==> config.mk <==
export PLATFORM = asap7
export DESIGN_NAME = vc_output_allocator
export DESIGN_NICKNAME = d
export VERILOG_FILES = /design/src/rtl/vc_output_allocator.sv
export SDC_FILE = /design/constraint.sdc
export NUM_CORES = 1
export LEC_CHECK = 0
export BUFFER_PORTS_ARGS = -buffer_cell BUFx2_ASAP7_75t_R
export CAP_MARGIN = 20
export CORE_MARGIN = 1.2
export CORE_UTILIZATION = 39
export CORNER = BC
export DETAILED_ROUTE_END_ITERATION = 12
export PLACE_DENSITY = 0.6
export SLEW_MARGIN = 30
export SYNTH_ARGS = -nofsm -noshare
export SYNTH_HDL_FRONTEND = slang
export SYNTH_SLANG_ARGS = --single-unit
==> constraint.sdc <==
# times in ps, capacitances in fF
create_clock -name clk_i -period 467 [get_ports clk_i]
set_input_delay 70.05 -clock clk_i [delete_from_list [all_inputs] [get_ports clk_i]]
set_output_delay 70.05 -clock clk_i [all_outputs]
set_load 3 [all_outputs]
==> src/rtl/vc_output_allocator.sv <==
// Wormhole output-channel allocator: one round-robin arbiter per output channel.
// Each output holds its grant for a whole packet and releases it after the owner's tail flit transfers.
module vc_output_allocator #(
  parameter int IN_N     = 5,
  parameter int OUT_M    = 5,
  parameter int IN_IDX_W = $clog2(IN_N)
) (
  input  logic                        clk_i,
  input  logic                        rst_i,
  input  logic [IN_N*OUT_M-1:0]       req_i,
  input  logic [IN_N-1:0]             tail_i,
  input  logic [IN_N-1:0]             vld_i,
  input  logic [OUT_M-1:0]            oc_rdy_i,
  output logic [IN_N-1:0]             grant_o,
  output logic [OUT_M*IN_IDX_W-1:0]   sel_o,
  output logic [OUT_M-1:0]            sel_vld_o
);

  typedef enum logic {IDLE = 1'b0, BUSY = 1'b1} state_t;

  localparam logic [OUT_M-1:0] ONE_M = {{(OUT_M-1){1'b0}}, 1'b1};

  state_t              state_q [OUT_M];
  state_t              state_d [OUT_M];
  logic [IN_IDX_W-1:0] owner_q [OUT_M];
  logic [IN_IDX_W-1:0] owner_d [OUT_M];
  logic [IN_IDX_W-1:0] ptr_q   [OUT_M];
  logic [IN_IDX_W-1:0] ptr_d   [OUT_M];

  logic [OUT_M-1:0]    req_low [IN_N];
  logic [IN_N-1:0]     owns;
  logic [IN_N-1:0]     taken;
  logic                found;
  logic [IN_IDX_W-1:0] win;

  function automatic int wrap_idx(input int p, input int k);
    int s;
    s = p + k;
    if (s >= IN_N) s = s - IN_N;
    return s;
  endfunction

  // Only the lowest set output bit of each VC's request vector counts.
  always_comb begin
    for (int i = 0; i < IN_N; i++) begin
      req_low[i] = req_i[i*OUT_M +: OUT_M] & (~req_i[i*OUT_M +: OUT_M] + ONE_M);
    end
  end

  always_comb begin
    owns = '0;
    for (int o = 0; o < OUT_M; o++) begin
      if (state_q[o] == BUSY) owns[owner_q[o]] = 1'b1;
    end
  end

  // Outputs decide in index order; a VC won by a lower output is masked for the higher ones.
  always_comb begin
    taken = '0;
    found = 1'b0;
    win   = '0;
    for (int o = 0; o < OUT_M; o++) begin
      state_d[o] = state_q[o];
      owner_d[o] = owner_q[o];
      ptr_d[o]   = ptr_q[o];
      found      = 1'b0;
      win        = '0;
      case (state_q[o])
        IDLE: begin
          for (int k = 0; k < IN_N; k++) begin
            if (!found && req_low[wrap_idx(int'(ptr_q[o]), k)][o]
                && !owns[wrap_idx(int'(ptr_q[o]), k)]
                && !taken[wrap_idx(int'(ptr_q[o]), k)]) begin
              found = 1'b1;
              win   = IN_IDX_W'(wrap_idx(int'(ptr_q[o]), k));
            end
          end
          if (found) begin
            state_d[o] = BUSY;
            owner_d[o] = win;
            ptr_d[o]   = (win == IN_IDX_W'(IN_N-1)) ? '0 : win + IN_IDX_W'(1);
            taken[win] = 1'b1;
          end
        end
        BUSY: begin
          if (vld_i[owner_q[o]] && tail_i[owner_q[o]] && oc_rdy_i[o]) state_d[o] = IDLE;
        end
        default: state_d[o] = IDLE;
      endcase
    end
  end

  always_ff @(posedge clk_i or posedge rst_i) begin
    if (rst_i) begin
      for (int o = 0; o < OUT_M; o++) begin
        state_q[o] <= IDLE;
        owner_q[o] <= '0;
        ptr_q[o]   <= '0;
      end
    end else begin
      for (int o = 0; o < OUT_M; o++) begin
        state_q[o] <= state_d[o];
        owner_q[o] <= owner_d[o];
        ptr_q[o]   <= ptr_d[o];
      end
    end
  end

  always_comb begin
    sel_o     = '0;
    sel_vld_o = '0;
    for (int o = 0; o < OUT_M; o++) begin
      if (state_q[o] == BUSY) begin
        sel_o[o*IN_IDX_W +: IN_IDX_W] = owner_q[o];
        sel_vld_o[o]                  = 1'b1;
      end
    end
  end

  assign grant_o = owns;

endmodule

==> results of run 1 <==
registers in the layout, indices dropped and copies added, names as in the netlist:
signal and count:
ptr_q 15, owner_q 15, state_q 5
how the worst max path moves through the flow:
stage	endpoint	slack [ps]	cells after the start
final	owner_q[7]	58	11
after global routing	owner_q[7]	50	11
after CTS	ptr_q[4]	63	11
after detailed placement	ptr_q[4]	67	11
after global placement	ptr_q[4]	71	11
after floorplan	ptr_q[4]	107	12
cells in the final DEF, fill, tap and decap left out, types with 32 or more instances in the layout:
cell type    netlist  routed
TIEHIx1            1      35
OA21x2            47      47
INVx1             62      61
NOR2x1            40      40
OA211x2           42      42
OR4x1             32      32
NAND2x1           78      78
AND4x1            39      39
AO21x1            80      80
OR3x1             35      35
BUFx2             34      67
AND3x1            95      95
DFFASRHQNx1       35      35
AND2x2            83      83
through the flow:
step                setup WS, ps  utilization  total power [mW]  hold WS, ps  cells
floorplan                  106.5            -             1.584        49.15    960
global placement           71.34       0.4252             1.758        50.79   1105
detailed placement         67.08       0.4252             1.757        51.83   1105
CTS                        62.91       0.4282             1.836        38.69   1113
global route               49.53       0.4282             1.911        40.04   1113
finish                     57.80       0.4282             1.848        40.68   1113
worst max-delay path, delay by kind of cell, from the launching register on:
family	cells	cell delay [ps]
DFF	1	68
and+or+nand+nor	6	158
AOI/OAI and AO/OA	5	163
layout make-up:
class,instances,share of cell area
clock buffers,6,0.005460
clock inverters,2,0.001365
flip-flops and latches,35,0.1242
multi-input cells,757,0.7266
repair buffers,89,0.06388
well taps,116,0.03167
tie cells,35,0.01433
inverters,73,0.03249
logic make-up (layout without fill, tap and decap cells):
group                      count (synthesis)  in the layout  share of synthesized area
other                                      1             35                  0.0004383
buffers and inverters                    133            170                    0.08884
xor gates and xnor gates                   9              9                    0.01447
and+or+nand+nor                          457            457                     0.4252
adders and majority gates                  3              3                   0.003945
AOI/OAI and AO/OA                        288            288                     0.3342
DFF                                       35             35                     0.1330
layer usage:
metal	track usage	vias up	share of wire
M7	0.001330	-	0.0013
M6	0	2	0
M5	0.01888	2	0.026
M4	0.01803	94	0.12
M3	0.2118	773	0.49
M2	0.2512	5250	0.36
M1	-	3544	-
power by group:
group	switching [mW]	total [mW]	internal (mW)
logic	0.858	1.55	0.688
registers	0.0682	0.225	0.157
clock network	0.0459	0.0766	0.0307
==> flow_metrics.env, run 1 <==
export IMPL_syn_inst=926
export IMPL_multi_input_area_um2=77.61
export IMPL_fill_cells=1372
export IMPL_max_cap_violations=0
export IMPL_r2r_start="owner_q[10]"
export IMPL_min_period_over_period=0.8762
export IMPL_drive_above_1_share=0.3430
export IMPL_cts_num_sinks=35
export IMPL_min_path_type="in2reg"
export IMPL_relSlewSlack=0.5722
export IMPL_grt_ovfl_total=0
export IMPL_portBuffers=66
export IMPL_grt_setup_unrepaired="false"
export IMPL_placed_area_um2=106.1
export IMPL_final_area_um2=106.8
export IMPL_endpoint_kind="flop"
export IMPL_setup_viol=0
export IMPL_gp_congestion=0.6083
export IMPL_n_antenna_cell=0
export IMPL_viasPerCell=8.684
export IMPL_die_area_um2=338.4
export IMPL_postCtsSetupRepairBufs=0
export IMPL_synth_top_cell_by_area="DFFASRHQNx1"
export IMPL_start_kind="flop"
export IMPL_worstMarginPinSlew_ps=136.9
export IMPL_grt_pass1_wl_mm=4.535
export IMPL_r2r_end="owner_q[7]"
export IMPL_drt_total_wl_mm=3.043
export IMPL_syn2layout_area_growth_pct=7.042
export IMPL_post_synth_num_cell_types=50
export IMPL_tns_ps=0
export IMPL_wl_per_cell_um=2.734
export IMPL_htreeDepth=2
export IMPL_p_leak_nw=73.53
export IMPL_fin_crit_ps=409.2
export IMPL_rows=58
export IMPL_cts_repair_resized=0
export IMPL_critical_path_class="reg2reg"
export IMPL_crit_required_ps=497
export IMPL_synth_warnings=1
export IMPL_holdPathEnd="state_q[4]"
export IMPL_synthFlopType="DFFASRHQNx1"
export IMPL_rrSetupSlack_ps=58
export IMPL_ff_latch_area_um2=13.27
export IMPL_async_flop_share=1.000
export IMPL_dp_hpwl_mm=2.363
export IMPL_wl_m3_mm=1.503
export IMPL_clkTransAtPathRegs_ps=20
export IMPL_die_y_um=18.40
export IMPL_groute_usage_overall=0.1037
export IMPL_cpMostUsedCell="NAND2x1"
export IMPL_worstHoldStart="oc_rdy_i[0]"
export IMPL_wl_m4_um=359
export IMPL_cts_root_buffer="BUFx4"
export IMPL_fp_coreArea_um2=249.5
export IMPL_synth_top_area_share=0.1330
export IMPL_yosysSeqAreaShare=0.1330
export IMPL_initial_core_util=0.4000
export IMPL_wirelength_m2_mm=1.097
export IMPL_crit_path_cell_trace="NAND2x1 > OR3x1 > AND5x1 > OA211x2 > OR4x1 > AOI221x1 > OA211x2 > NAND2x1 > AO21x1 > NAND2x1 > OA21x2"
export IMPL_cts_tree="done"
export IMPL_drt_pass1_iterations=4
export IMPL_r2r_cells=11
export IMPL_crit_path_max_fanout=16
export IMPL_hold_buffers=0
export IMPL_cp_startpoint="owner_q[10]"
export IMPL_clk_latency_ps=45
export IMPL_cts_path_max_buffers=2
export IMPL_synth_most_common_cell="AND3x1"
export IMPL_numCtsBuffers=5
export IMPL_min_path_cells=3
export IMPL_via_count=9665
export IMPL_max_freq_mhz=2444
export IMPL_ios=67
export IMPL_status="finished, final reports clean"
export IMPL_syn_avg_cell_area_um2=0.1078
export IMPL_ys_ff_latch=35
export IMPL_clock_skew_ps=3.666
export IMPL_drc_errors=0
export IMPL_syn_cell_area_um2=99.79
export IMPL_finalNetCount=1038
export IMPL_grt_pass1_vias=8258
export IMPL_synth_area_top_cells="DFFASRHQNx1 (13%), AND3x1 (8.3%), AND2x2 (7.3%)"
export IMPL_ant_nets=0
export IMPL_grt_max_degree=36
export IMPL_die_w_um=18.40
export IMPL_first_iter_violations=382
export IMPL_irDropWorstVdd_mv=5.301
export IMPL_slew_violations=0
export IMPL_p_per_area_mw_per_mm2=17300
export IMPL_hold_viol=0
export IMPL_critPathArrivalTime_ps=439
export IMPL_synth_top_cells_by_count="AND3x1 (95), AND2x2 (83), AO21x1 (80), NAND2x1 (78), INVx1 (62)"
export IMPL_slowest_stage="DFFASRHQNx1"
export IMPL_slowest_delay_ps=68
Power figures use the tool's default switching activity.
==> inputs of run 2 (changes only) <==
--- a/config.mk
+++ b/config.mk
@@ -5,9 +5,10 @@
 export SDC_FILE = /design/constraint.sdc
 export NUM_CORES = 1
 export LEC_CHECK = 0
+export ABC_CLOCK_PERIOD_IN_PS = 467
 export BUFFER_PORTS_ARGS = -buffer_cell BUFx2_ASAP7_75t_R
 export CAP_MARGIN = 20
-export CORE_MARGIN = 1.2
+export CORE_MARGIN = 1
 export CORE_UTILIZATION = 39
 export CORNER = BC
 export DETAILED_ROUTE_END_ITERATION = 12
==> constraint.sdc (replaced) <==
# times in ps, capacitances in fF
create_clock -name clk_i -period 467 [get_ports clk_i]
set_input_delay 23.35 -clock clk_i [delete_from_list [all_inputs] [get_ports clk_i]]
set_output_delay 23.35 -clock clk_i [all_outputs]
set_load 3 [all_outputs]
==> flow_metrics.env, run 2 (synthesized netlist as in run 1, its figures left out) <==
export IMPL_status="finished, final reports clean"
export IMPL_setup_viol=0
export IMPL_ant_nets=0
export IMPL_wl_m3_mm=1.469
export IMPL_max_cap_violations=0
export IMPL_grt_pass1_wl_mm=4.552
export IMPL_grt_max_degree=36
export IMPL_syn2layout_area_growth_pct=7.335
export IMPL_drive_above_1_share=0.3457
export IMPL_relSlewSlack=0.5931
export IMPL_wl_per_cell_um=2.721
export IMPL_tns_ps=0
export IMPL_final_cell_mix="AND3x1 (95), AND2x2 (83), AO21x1 (80)"
export IMPL_wirelength_m2_mm=1.094
export IMPL_min_path_cells=4
export IMPL_clk_latency_ps=45
export IMPL_die_w_um=18.00
export IMPL_endpoint_kind="flop"
export IMPL_rows=58
export IMPL_initial_core_util=0.4000
export IMPL_via_count=9921
export IMPL_portBuffers=66
export IMPL_wl_m4_um=387
export IMPL_clkTransAtPathRegs_ps=21
export IMPL_finalNetCount=1042
export IMPL_first_iter_violations=285
export IMPL_crit_path_max_fanout=16
export IMPL_worstMarginPinSlew_ps=130.2
export IMPL_groute_usage_overall=0.1102
export IMPL_drt_pass1_iterations=4
export IMPL_min_period_over_period=0.8775
export IMPL_cts_num_sinks=35
export IMPL_multi_input_area_um2=77.61
export IMPL_ff_latch_area_um2=13.27
export IMPL_dp_hpwl_mm=2.370
export IMPL_rrSetupSlack_ps=57
export IMPL_critPathArrivalTime_ps=442
export IMPL_cts_tree="done"
export IMPL_cts_path_max_buffers=2
export IMPL_irDropWorstVdd_mv=4.671
export IMPL_p_per_area_mw_per_mm2=17270
export IMPL_grt_ovfl_total=0
export IMPL_htreeDepth=2
export IMPL_fin_crit_ps=409.8
export IMPL_grt_pass1_vias=8361
export IMPL_die_y_um=18.00
export IMPL_hold_viol=0
export IMPL_clock_skew_ps=3.282
export IMPL_reg_top3="owner_q: 15 flops, ptr_q: 15 flops, state_q: 5 flops"
export IMPL_gp_congestion=0.6219
export IMPL_drt_total_wl_mm=3.039
export IMPL_n_antenna_cell=0
export IMPL_die_area_um2=323.8
export IMPL_viasPerCell=8.882
export IMPL_drc_errors=0
export IMPL_fill_cells=1403
export IMPL_grt_setup_unrepaired="false"
export IMPL_max_freq_mhz=2440
export IMPL_r2r_cells=11
export IMPL_min_path_type="in2reg"
export IMPL_fp_coreArea_um2=249.5
export IMPL_cts_repair_resized=0
export IMPL_critical_path_class="reg2reg"
export IMPL_ios=67
export IMPL_slew_violations=0
export IMPL_numCtsBuffers=5
export IMPL_start_kind="flop"
export IMPL_holdWs_ps=5.637
export IMPL_p_leak_nw=73.67
export IMPL_crit_required_ps=499
export IMPL_cts_root_buffer="BUFx4"
export IMPL_layout_commonest_cell="AND3x1"
## run 2: per-stage QoR
stage / power [mW] / setup slack (ps) / utilization / instances / instance area, µm²
detailed placement: 1.755 / 68.87 / 0.4249 / 1104 / 106.0
global placement: 1.760 / 72.36 / 0.4248 / 1104 / 106.0
global route: 1.911 / 49.40 / 0.4293 / 1117 / 107.1
floorplan: 1.584 / 106.5 / - / 960 / 101.3
CTS: 1.837 / 63.59 / 0.4293 / 1117 / 107.1
finish: 1.850 / 57.21 / 0.4293 / 1117 / 107.1
## run 2: worst paths after layout
path,end,startpoint
worst max-delay path,ptr_q[4],owner_q[10]
worst min-delay path,state_q[4],oc_rdy_i[0]
worst max register to register,ptr_q[4],owner_q[10]
worst min register to register,state_q[2],state_q[2]
max in group asynchronous,ptr_q[5],rst_i
min in group asynchronous,ptr_q[14],rst_i
## run 2: worst max-delay path, stage by stage (launching register included)
cell         delay [ps]
DFFASRHQNx1          67
NAND2x1              14
OR3x1                30
AND5x1               54
AND4x1               28
OR4x1                24
AO32x1               37
OR5x1                44
OA211x2              28
OA211x2              24
XOR2x2               25
OA21x2               15
## run 2: final cells by class
class | count | area share
Multi-Input combinational cell | 757 | 0.7246
Sequential cell | 35 | 0.1239
Timing Repair Buffer | 93 | 0.06629
Inverter | 73 | 0.03240
Tap cell | 116 | 0.03158
Tie cell | 35 | 0.01429
Clock buffer | 5 | 0.004764
Clock inverter | 3 | 0.002178
## run 2: metal layers
| layer | vias to the layer above | global-route usage | part of all wire |
|---|---|---|---|
| M1 | 3552 | - | - |
| M2 | 5402 | 0.2635 | 0.36 |
| M3 | 862 | 0.2239 | 0.48 |
| M4 | 105 | 0.02574 | 0.13 |
| M5 | 0 | 0.02111 | 0.029 |
| M6 | 0 | 0 | 0 |
| M7 | - | 0 | 0 |
## run 2: report_power, final
group	total, mW	switching, mW	internal (mW)
clock	0.0773	0.0479	0.0293
combinational	1.54	0.846	0.690
sequential	0.237	0.0797	0.157
## run 2: timing repair
| action | 4_1_cts | 5_1_grt |
|---|---|---|
| endpoints found under the setup margin | 0 | 0 |
| setup buffers | 0 | 0 |
| hold buffers | 5 | 0 |
| endpoints found under the hold margin | 5 | 0 |
